$ cat config.mk
export PLATFORM = asap7
export DESIGN_NAME = tick_msg_parser
export DESIGN_NICKNAME = d
export VERILOG_FILES = /design/src/rtl/tick_pkg.sv /design/src/rtl/tick_msg_parser.sv
export SDC_FILE = /design/constraint.sdc
export NUM_CORES = 1
export LEC_CHECK = 0
export BUFFER_PORTS_ARGS = -buffer_cell BUFx4_ASAP7_75t_R
export CAP_MARGIN = 20
export CORE_ASPECT_RATIO = 1.2
export CORE_MARGIN = 2
export CORE_UTILIZATION = 25
export CORNER = WC
export DETAILED_ROUTE_END_ITERATION = 16
export HOLD_SLACK_MARGIN = 5.0
export PLACE_DENSITY_LB_ADDON = 0.2
export SYNTH_ARGS = -nofsm -noshare
export SYNTH_HDL_FRONTEND = slang
export SYNTH_SLANG_ARGS = --single-unit
$ cat constraint.sdc
# times in ps, capacitances in fF
create_clock -name clk -period 1320 [get_ports clk]
set_input_delay 264 -clock clk [delete_from_list [all_inputs] [get_ports clk]]
set_output_delay 264 -clock clk [all_outputs]
set_load 2 [all_outputs]
$ cat src/rtl/tick_pkg.sv
// Shared types and constants for the market-data tick parser.
// Define TICK_PARSER_CHECKSUM_EN to append an XOR checksum byte to each message.
package tick_pkg;

    localparam logic [7:0] MSG_TYPE_ADD = 8'h41;
    localparam logic [7:0] SIDE_BUY     = 8'h42;
    localparam logic [7:0] SIDE_SELL    = 8'h53;

`ifdef TICK_PARSER_CHECKSUM_EN
    localparam int MSG_LEN = 11;

    typedef enum logic [2:0] {
        ST_TYPE  = 3'd0,
        ST_SIDE  = 3'd1,
        ST_PRICE = 3'd2,
        ST_QTY   = 3'd3,
        ST_CSUM  = 3'd4,
        ST_SKIP  = 3'd5
    } tick_state_e;
`else
    localparam int MSG_LEN = 10;

    typedef enum logic [2:0] {
        ST_TYPE  = 3'd0,
        ST_SIDE  = 3'd1,
        ST_PRICE = 3'd2,
        ST_QTY   = 3'd3,
        ST_SKIP  = 3'd5
    } tick_state_e;
`endif

endpackage

$ cat src/rtl/tick_msg_parser.sv
// Decodes one add-order tick per UDP datagram from an AXI-Stream byte feed.
// Optional TICK_PARSER_CHECKSUM_EN adds a trailing XOR byte check before emit.
module tick_msg_parser
    import tick_pkg::*;
(
    input  logic        clk,
    input  logic        rst,
    input  logic [7:0]  s_axis_tdata,
    input  logic        s_axis_tvalid,
    input  logic        s_axis_tlast,
    output logic        s_axis_tready,
    output logic [31:0] m_tick_price,
    output logic [31:0] m_tick_qty,
    output logic        m_tick_is_buy,
    output logic        m_tick_valid,
    output logic        err_pulse,
    output logic [31:0] msg_count,
    output logic [15:0] drop_count
);

    tick_state_e state_q, state_d;
    logic [1:0]  idx_q, idx_d;
    logic [31:0] shift_q, shift_d;
    logic [31:0] price_q, price_d;
    logic        side_q, side_d;
    logic [31:0] out_price_q, out_price_d;
    logic [31:0] out_qty_q, out_qty_d;
    logic        out_buy_q, out_buy_d;
    logic        valid_q, valid_d;
    logic        err_q, err_d;
    logic [31:0] msg_cnt_q, msg_cnt_d;
    logic [15:0] drop_cnt_q, drop_cnt_d;
`ifdef TICK_PARSER_CHECKSUM_EN
    logic [7:0]  csum_q, csum_d;
`endif

    logic        beat;
    logic        last;
    logic        emit;
    logic        drop;
    logic [31:0] field;

    // The parser never stalls the stream; it only refuses bytes while held in reset.
    assign s_axis_tready = ~rst;
    assign beat          = s_axis_tvalid & s_axis_tready;
    assign last          = s_axis_tlast;
    assign field         = {shift_q[23:0], s_axis_tdata};

    always_comb begin
        state_d     = state_q;
        idx_d       = idx_q;
        shift_d     = shift_q;
        price_d     = price_q;
        side_d      = side_q;
        out_price_d = out_price_q;
        out_qty_d   = out_qty_q;
        out_buy_d   = out_buy_q;
        valid_d     = 1'b0;
        err_d       = 1'b0;
        msg_cnt_d   = msg_cnt_q;
        drop_cnt_d  = drop_cnt_q;
        emit        = 1'b0;
        drop        = 1'b0;
`ifdef TICK_PARSER_CHECKSUM_EN
        csum_d      = csum_q;
`endif
        if (beat) begin
`ifdef TICK_PARSER_CHECKSUM_EN
            csum_d = csum_q ^ s_axis_tdata;
`endif
            unique case (state_q)
                ST_TYPE: begin
`ifdef TICK_PARSER_CHECKSUM_EN
                    csum_d = s_axis_tdata;
`endif
                    // A datagram ending on its first byte is short; stay in TYPE.
                    if (last) begin
                        drop = 1'b1;
                    end else if (s_axis_tdata != MSG_TYPE_ADD) begin
                        drop    = 1'b1;
                        state_d = ST_SKIP;
                    end else begin
                        state_d = ST_SIDE;
                    end
                end
                ST_SIDE: begin
                    if (last) begin
                        drop    = 1'b1;
                        state_d = ST_TYPE;
                    end else if (s_axis_tdata != SIDE_BUY && s_axis_tdata != SIDE_SELL) begin
                        drop    = 1'b1;
                        state_d = ST_SKIP;
                    end else begin
                        side_d  = (s_axis_tdata == SIDE_BUY);
                        idx_d   = 2'd0;
                        state_d = ST_PRICE;
                    end
                end
                ST_PRICE: begin
                    shift_d = field;
                    idx_d   = idx_q + 2'd1;
                    if (last) begin
                        drop    = 1'b1;
                        state_d = ST_TYPE;
                    end else if (idx_q == 2'd3) begin
                        if (field == 32'd0) begin
                            drop    = 1'b1;
                            state_d = ST_SKIP;
                        end else begin
                            price_d = field;
                            state_d = ST_QTY;
                        end
                    end
                end
                ST_QTY: begin
                    shift_d = field;
                    idx_d   = idx_q + 2'd1;
                    if (idx_q == 2'd3) begin
`ifdef TICK_PARSER_CHECKSUM_EN
                        if (last) begin
                            drop    = 1'b1;
                            state_d = ST_TYPE;
                        end else begin
                            state_d = ST_CSUM;
                        end
`else
                        emit        = 1'b1;
                        out_price_d = price_q;
                        out_qty_d   = field;
                        out_buy_d   = side_q;
                        state_d     = last ? ST_TYPE : ST_SKIP;
`endif
                    end else if (last) begin
                        drop    = 1'b1;
                        state_d = ST_TYPE;
                    end
                end
`ifdef TICK_PARSER_CHECKSUM_EN
                ST_CSUM: begin
                    if (s_axis_tdata == csum_q) begin
                        emit        = 1'b1;
                        out_price_d = price_q;
                        out_qty_d   = shift_q;
                        out_buy_d   = side_q;
                    end else begin
                        drop = 1'b1;
                    end
                    state_d = last ? ST_TYPE : ST_SKIP;
                end
`endif
                ST_SKIP: begin
                    if (last) begin
                        state_d = ST_TYPE;
                    end
                end
                default: begin
                    state_d = ST_TYPE;
                end
            endcase
        end

        if (emit) begin
            valid_d   = 1'b1;
            msg_cnt_d = msg_cnt_q + 32'd1;
        end
        if (drop) begin
            err_d = 1'b1;
            if (drop_cnt_q != 16'hFFFF) begin
                drop_cnt_d = drop_cnt_q + 16'd1;
            end
        end
    end

    always_ff @(posedge clk) begin
        if (rst) begin
            state_q     <= ST_TYPE;
            idx_q       <= 2'd0;
            out_price_q <= 32'd0;
            out_qty_q   <= 32'd0;
            out_buy_q   <= 1'b0;
            valid_q     <= 1'b0;
            err_q       <= 1'b0;
            msg_cnt_q   <= 32'd0;
            drop_cnt_q  <= 16'd0;
        end else begin
            state_q     <= state_d;
            idx_q       <= idx_d;
            out_price_q <= out_price_d;
            out_qty_q   <= out_qty_d;
            out_buy_q   <= out_buy_d;
            valid_q     <= valid_d;
            err_q       <= err_d;
            msg_cnt_q   <= msg_cnt_d;
            drop_cnt_q  <= drop_cnt_d;
        end
    end

    // Field assembly registers are only meaningful once the FSM has walked past them.
    always_ff @(posedge clk) begin
        shift_q <= shift_d;
        price_q <= price_d;
        side_q  <= side_d;
`ifdef TICK_PARSER_CHECKSUM_EN
        csum_q  <= csum_d;
`endif
    end

    assign m_tick_price  = out_price_q;
    assign m_tick_qty    = out_qty_q;
    assign m_tick_is_buy = out_buy_q;
    assign m_tick_valid  = valid_q;
    assign err_pulse     = err_q;
    assign msg_count     = msg_cnt_q;
    assign drop_count    = drop_cnt_q;

endmodule

==> results of run 1 <==
==> power breakdown <==
| part | switching (mW) | leakage (nW) | internal, mW |
|---|---|---|---|
| clock network | 0.0581 | 150 | 0.0795 |
| registers | 0.00553 | 488 | 0.141 |
| logic | 0.0186 | 1360 | 0.0179 |
==> placed cells by master, fill, tap and decap left out, types with 4 or more instances in the layout <==
| cell type | n |
|---|---|
| DFFHQNx1_ASAP7_75t_R | 177 |
| INVx1_ASAP7_75t_R | 151 |
| BUFx4_ASAP7_75t_R | 127 |
| NAND2x1_ASAP7_75t_R | 119 |
| OA211x2_ASAP7_75t_R | 76 |
| OA21x2_ASAP7_75t_R | 59 |
| AO21x1_ASAP7_75t_R | 42 |
| AND3x1_ASAP7_75t_R | 29 |
| OR3x1_ASAP7_75t_R | 27 |
| AND2x2_ASAP7_75t_R | 19 |
| BUFx16f_ASAP7_75t_R | 16 |
| OR4x1_ASAP7_75t_R | 14 |
| XNOR2x2_ASAP7_75t_R | 14 |
| OR5x1_ASAP7_75t_R | 13 |
| OAI21x1_ASAP7_75t_R | 13 |
| AND4x1_ASAP7_75t_R | 13 |
| AOI21x1_ASAP7_75t_R | 7 |
| OR2x2_ASAP7_75t_R | 6 |
| NOR2x1_ASAP7_75t_R | 5 |
| INVx3_ASAP7_75t_R | 4 |
| NOR3x1_ASAP7_75t_R | 4 |
| AO32x1_ASAP7_75t_R | 4 |
| BUFx2_ASAP7_75t_R | 4 |
==> cell families (layout without fill, tap and decap cells) <==
kind of cell    Yosys count  after routing  synth area share, %
compound gates          205            205                 19.0
xor+xnor                 16             16                 2.22
buf+inv                 283            318                 14.0
flops                   177            177                 44.4
simple gates            256            256                 20.4
==> critical path, stage by stage <==
cell,delay [ps]
BUFx4_ASAP7_75t_R,54
OR5x1_ASAP7_75t_R,76
BUFx6f_ASAP7_75t_R,51
INVx4_ASAP7_75t_R,150
BUFx2_ASAP7_75t_R,115
NAND2x1_ASAP7_75t_R,23
OA211x2_ASAP7_75t_R,57
==> per-layer routing <==
layer  wire [µm]  up-vias  global-route usage, %
M1             -     3046                      -
M2          1140     4004                   11.0
M3          1150      299                   8.64
M4           236       60                   2.59
M5            66        0                   1.34
M6             0        0                      0
M7             0        -                      0
==> area by class of cell <==
class / count / area, µm² / area share (%)
clock buffer: 18 / 5.74 / 4.29
clock inverter: 13 / 2.68 / 2.01
inverter: 153 / 6.77 / 5.06
multi-input combinational: 477 / 48.3 / 36.1
sequential: 177 / 51.6 / 38.6
tap: 172 / 5.02 / 3.75
timing repair buffer: 134 / 13.6 / 10.2
==> sequential cells by signal, indices dropped and copies added, names as in the netlist <==
name and count:
m_tick_is_buy 1, m_tick_valid 1, state_q 3, idx_q 2
side_q 1, price_q 32, m_tick_qty 32, shift_q 24
m_tick_price 32, err_pulse 1, msg_count 32, drop_count 16
==> through the flow <==
step                area (µm²)  hold WS, ps  util (%)  instances  setup slack [ps]
floorplan                  116         77.3         -        937               595
global placement           125         80.5      27.5       1113               492
detailed placement         125         81.0      27.5       1113               491
CTS                        134         81.1      29.4       1144               597
global route               134         83.5      29.4       1144               502
finish                     134         79.5      29.4       1144               532
==> worst max-delay path by stage <==
| stage | from | endpoint | cells past startpoint |
|---|---|---|---|
| 3_3_place_gp | rst | m_tick_price[16] | 6 |
| 6_report | rst | m_tick_price[17] | 7 |
| 5_1_grt | state_q[2] | m_tick_price[17] | 7 |
| 3_5_place_dp | rst | price_q[23] | 8 |
| 2_1_floorplan | rst | s_axis_tready | 4 |
| 4_1_cts | rst | s_axis_tready | 3 |
==> impl_metrics.env, run 1 <==
export IMPL_critPathArrivalTime_ps=885
export IMPL_synth_top_cell_by_area="DFFHQNx1_ASAP7_75t_R"
export IMPL_insertedDiodeCount=0
export IMPL_synth_cell_types=31
export IMPL_post_synth_net_total=949
export IMPL_syn_instance_count=937
export IMPL_globalRoute_totalOverflow=0
export IMPL_timing_slew_headroom_pct=13.7
export IMPL_clkLatencyLatePin_ps=124
export IMPL_worst_r2r_path_depth=7
export IMPL_dominantRegCellSynth="DFFHQNx1_ASAP7_75t_R"
export IMPL_detail_route_iter0_violations=197
export IMPL_routedWlPerCell_um=2.27
export IMPL_grt_setup_unrepaired="false"
export IMPL_detail_route_wirelength_um=2590
export IMPL_hold_path_class="flop to flop"
export IMPL_postSynthAreaPerCell_um2=0.124
export IMPL_gp_congestion=0.528
export IMPL_first_global_vias=7004
export IMPL_cts_max_path_buffers=2
export IMPL_height_of_the_die_um=27.6
export IMPL_setup_viol_count_final=0
export IMPL_drc_errors=0
export IMPL_place_port_buffers=127
export IMPL_hold_path_cell_count=1
export IMPL_setup_reg_to_reg_worst_slack_ps=537
export IMPL_rows=86
export IMPL_cts_hold_fix_buffers=0
export IMPL_tritoncts_num_buffers=17
export IMPL_filler_cell_count=2122
export IMPL_p_leak_nw=2000
export IMPL_grt_start_max_net_pins=85
export IMPL_cts_h_tree_depth=4
export IMPL_clock_sink_count=177
export IMPL_pwr_density_cell_nw_per_um2=2410
export IMPL_worstHoldStart="side_q"
export IMPL_finalSetupTns_ps=0
export IMPL_drt_pre_antenna_iters=3
export IMPL_dp_hpwl_um=1850
export IMPL_via_count=7409
export IMPL_cap_violations=0
export IMPL_ctsResizeCount=0
export IMPL_worst_endpoint_required_ps=1417
export IMPL_finalHoldViolCount=0
export IMPL_fp_coreArea_um2=455
export IMPL_detail_route_vias_per_cell=6.48
export IMPL_floorplan_io_pins=128
export IMPL_vdd_ir_drop_worst_mv=1.03
export IMPL_timing_final_max_slew_violations=0
export IMPL_die_area_um2=654
export IMPL_timing_rr_end="m_tick_price[17]"
export IMPL_worst_setup_path_type="input port to flop"
export IMPL_async_reset_ff_share_pct=0
export IMPL_yosys_cell_count_top_type="DFFHQNx1_ASAP7_75t_R"
export IMPL_final_min_period_over_clock_period_pct=59.7
export IMPL_start_util_pct=25.5
export IMPL_ctsRootBufferMaster="BUFx8_ASAP7_75t_R"
export IMPL_clock_pin_slew_reported_for_the_worst_setup_and_hold_paths_after_clock_tree_synthesis_ps=21
export IMPL_r2r_start="state_q[2]"
export IMPL_path_max_fanout=76
export IMPL_ys_warn_count=1
export IMPL_holdPathEnd="side_q"
export IMPL_grt_first_pass_wirelength_um=3960
export IMPL_num_nets_final=972
export IMPL_status="finished, final reports clean"
export IMPL_die_x_um=23.7
export IMPL_antenna_left=0
export IMPL_grt_total_usage_pct=4.80
export IMPL_design_power_total_uw=323
export IMPL_areaGrowthSynthToFinish_pct=15.2
export IMPL_finalWorstPathRequiredPeriod_ps=788
export IMPL_synth_seq_area_share_pct=44.4
export IMPL_ys_top_cells_by_count="177 x DFFHQNx1_ASAP7_75t_R, 153 x INVx1_ASAP7_75t_R, 127 x BUFx2_ASAP7_75t_R"
export IMPL_max_clock_freq_ghz=1.27
export IMPL_fin_skew_ps=18.6
export IMPL_setup_worst_path_end_class="flop"
export IMPL_layout_drive_gt1_share_pct=36.0
export IMPL_post_cts_setup_buffers=0
export IMPL_mappedNetlistArea_um2=116
export IMPL_tightest_slew_ps=276
export IMPL_tritoncts="done"
export IMPL_ys_ff_latch=177
export IMPL_setup_worst_path_start_class="input port"
export IMPL_synth_area_top_cells="DFFHQNx1_ASAP7_75t_R 44%, NAND2x1_ASAP7_75t_R 9.0%, BUFx2_ASAP7_75t_R 8.0%, OA211x2_ASAP7_75t_R 7.6%, INVx1_ASAP7_75t_R 5.8%"
export IMPL_yosysTopAreaCellShare_pct=44.4
No activity file was read; power rests on OpenSTA's default activity.
==> inputs of run 2 (changes only) <==
==> constraint.sdc (replaced) <==
# times in ps, capacitances in fF
create_clock -name clk -period 670 [get_ports clk]
set_input_delay 134 -clock clk [delete_from_list [all_inputs] [get_ports clk]]
set_output_delay 134 -clock clk [all_outputs]
set_load 2 [all_outputs]
==> run 2 against run 1 <==
Non-clock buffer count increased by 11. Combinational power increased by 100%. Design area increased by 1.0%. Via count increased by 3.5%. First-iteration DRC count decreased by 1.5%. Largest cell class unchanged.
==> impl_metrics.env, run 2 (synthesis gave the netlist of run 1 again) <==
export IMPL_via_count=7669
export IMPL_start_util_pct=25.5
export IMPL_setup_viol_count_final=0
export IMPL_critPathArrivalTime_ps=713
export IMPL_grt_busiest_layer="M2"
export IMPL_vdd_ir_drop_worst_mv=1.91
export IMPL_clkLatencyLatePin_ps=119
export IMPL_finalWorstPathRequiredPeriod_ps=608
export IMPL_fp_coreArea_um2=455
export IMPL_pwr_density_cell_nw_per_um2=4930
export IMPL_grt_total_usage_pct=5.02
export IMPL_place_port_buffers=127
export IMPL_detail_route_iter0_violations=194
export IMPL_antenna_left=0
export IMPL_areaGrowthSynthToFinish_pct=16.3
export IMPL_die_x_um=23.7
export IMPL_fin_skew_ps=11.4
export IMPL_drc_errors=0
export IMPL_tritoncts_num_buffers=17
export IMPL_clock_pin_slew_reported_for_the_worst_setup_and_hold_paths_after_clock_tree_synthesis_ps=21
export IMPL_routedWlPerCell_um=2.35
export IMPL_tritoncts="done"
export IMPL_grt_first_pass_wirelength_um=4070
export IMPL_cts_h_tree_depth=4
export IMPL_cts_max_path_buffers=2
export IMPL_globalRoute_totalOverflow=0
export IMPL_status="finished, final reports clean"
export IMPL_die_area_um2=654
export IMPL_mostFrequentLayoutCell="DFFHQNx1_ASAP7_75t_R"
export IMPL_max_clock_freq_ghz=1.64
export IMPL_hold_path_class="input port to flop"
export IMPL_setup_worst_path_start_class="flop"
export IMPL_height_of_the_die_um=27.6
export IMPL_tightest_slew_ps=230
export IMPL_floorplan_io_pins=128
export IMPL_cts_hold_fix_buffers=0
export IMPL_finalHoldViolCount=0
export IMPL_gp_congestion=0.537
export IMPL_finalSetupTns_ps=0
export IMPL_grt_util_m4_pct=2.45
export IMPL_drt_pre_antenna_iters=4
export IMPL_layout_drive_gt1_share_pct=36.8
export IMPL_clock_sink_count=177
export IMPL_insertedDiodeCount=0
export IMPL_m3_usage_pct=8.91
export IMPL_timing_final_max_slew_violations=0
export IMPL_final_min_period_over_clock_period_pct=90.8
export IMPL_post_cts_setup_buffers=0
export IMPL_worst_endpoint_required_ps=775
export IMPL_p_leak_nw=2050
export IMPL_ctsResizeCount=0
export IMPL_final_cell_mix="177 x DFFHQNx1_ASAP7_75t_R, 151 x INVx1_ASAP7_75t_R, 127 x BUFx4_ASAP7_75t_R"
export IMPL_ctsRootBufferMaster="BUFx8_ASAP7_75t_R"
export IMPL_final_critical_path_setup_slack_ps=61.9
export IMPL_num_nets_final=983
export IMPL_detail_route_vias_per_cell=6.63
export IMPL_setup_worst_path_end_class="flop"
export IMPL_rows=86
export IMPL_detail_route_wirelength_um=2710
export IMPL_dp_hpwl_um=1960
export IMPL_timing_slew_headroom_pct=28.0
export IMPL_place_worst_setup_slack_ps=42.3
export IMPL_grt_start_max_net_pins=61
export IMPL_grtUsagem2_pct=11.6
export IMPL_cap_violations=0
export IMPL_first_global_vias=7007
export IMPL_grt_setup_unrepaired="false"
export IMPL_path_max_fanout=27
export IMPL_worst_setup_path_type="flop to flop"
==> run 2: cell count changes in the layout (fill, tap and decap cells not counted), moves of 2 or more <==
cell,before,now
BUFx24_ASAP7_75t_R,1,3
BUFx2_ASAP7_75t_R,4,11
BUFx6f_ASAP7_75t_R,1,4
BUFx10_ASAP7_75t_R,0,2
CKINVDCx5p33_ASAP7_75t_R,3,1
BUFx3_ASAP7_75t_R,0,2
==> run 2: stage by stage <==
stage | hold WS [ps] | area, µm² | total power [mW] | utilization [%] | instances
after floorplan | 77.3 | 116 | 0.359 | - | 937
after global placement | 79.3 | 126 | 0.376 | 27.7 | 1122
after detailed placement | 79.6 | 126 | 0.376 | 27.7 | 1122
after CTS | 57.2 | 135 | 0.673 | 29.6 | 1154
after global routing | 59.2 | 135 | 0.686 | 29.7 | 1156
final | 67.9 | 135 | 0.666 | 29.7 | 1156
==> run 2: worst paths after layout <==
| path | start | slack [ps] | end | depth (start not counted) |
|---|---|---|---|---|
| worst max-delay path | idx_q[0] | 62 | m_tick_price[12] | 7 |
| worst min-delay path | s_axis_tdata[5] | 68 | shift_q[5] | 2 |
| worst max register to register | idx_q[0] | 62 | m_tick_price[12] | 7 |
| worst min register to register | side_q | 79 | side_q | 1 |
==> run 2: metal layers <==
layer | wire length, µm | vias up | share of wire [%]
M5 | 77 | 0 | 2.8
M7 | 0 | - | 0
M2 | 1200 | 4160 | 44
M3 | 1180 | 371 | 44
M4 | 255 | 69 | 9.4
M6 | 0 | 0 | 0
M1 | - | 3069 | -
==> run 2: where the power goes <==
group	total, mW	internal (mW)	switching (mW)	leakage [nW]
registers	0.289	0.278	0.0104	488
logic	0.0769	0.0359	0.0397	1390
clock network	0.300	0.189	0.111	173
total	0.666	0.503	0.161	2050
==> run 2: critical path: stages (launching register included) <==
cell	delay [ps]
DFFHQNx1_ASAP7_75t_R	100
OR2x2_ASAP7_75t_R	55
OR5x1_ASAP7_75t_R	103
BUFx2_ASAP7_75t_R	103
INVx4_ASAP7_75t_R	81
BUFx6f_ASAP7_75t_R	66
NAND2x1_ASAP7_75t_R	19
OA211x2_ASAP7_75t_R	55
==> run 2: layout make-up <==
| type | count | area, µm² |
|---|---|---|
| fill | 2057 | 320 |
| sequential | 177 | 51.6 |
| multi-input combinational | 477 | 48.3 |
| timing repair buffer | 145 | 14.7 |
| clock buffer | 24 | 7.22 |
| inverter | 153 | 6.77 |
| tap | 172 | 5.02 |
| clock inverter | 8 | 1.52 |
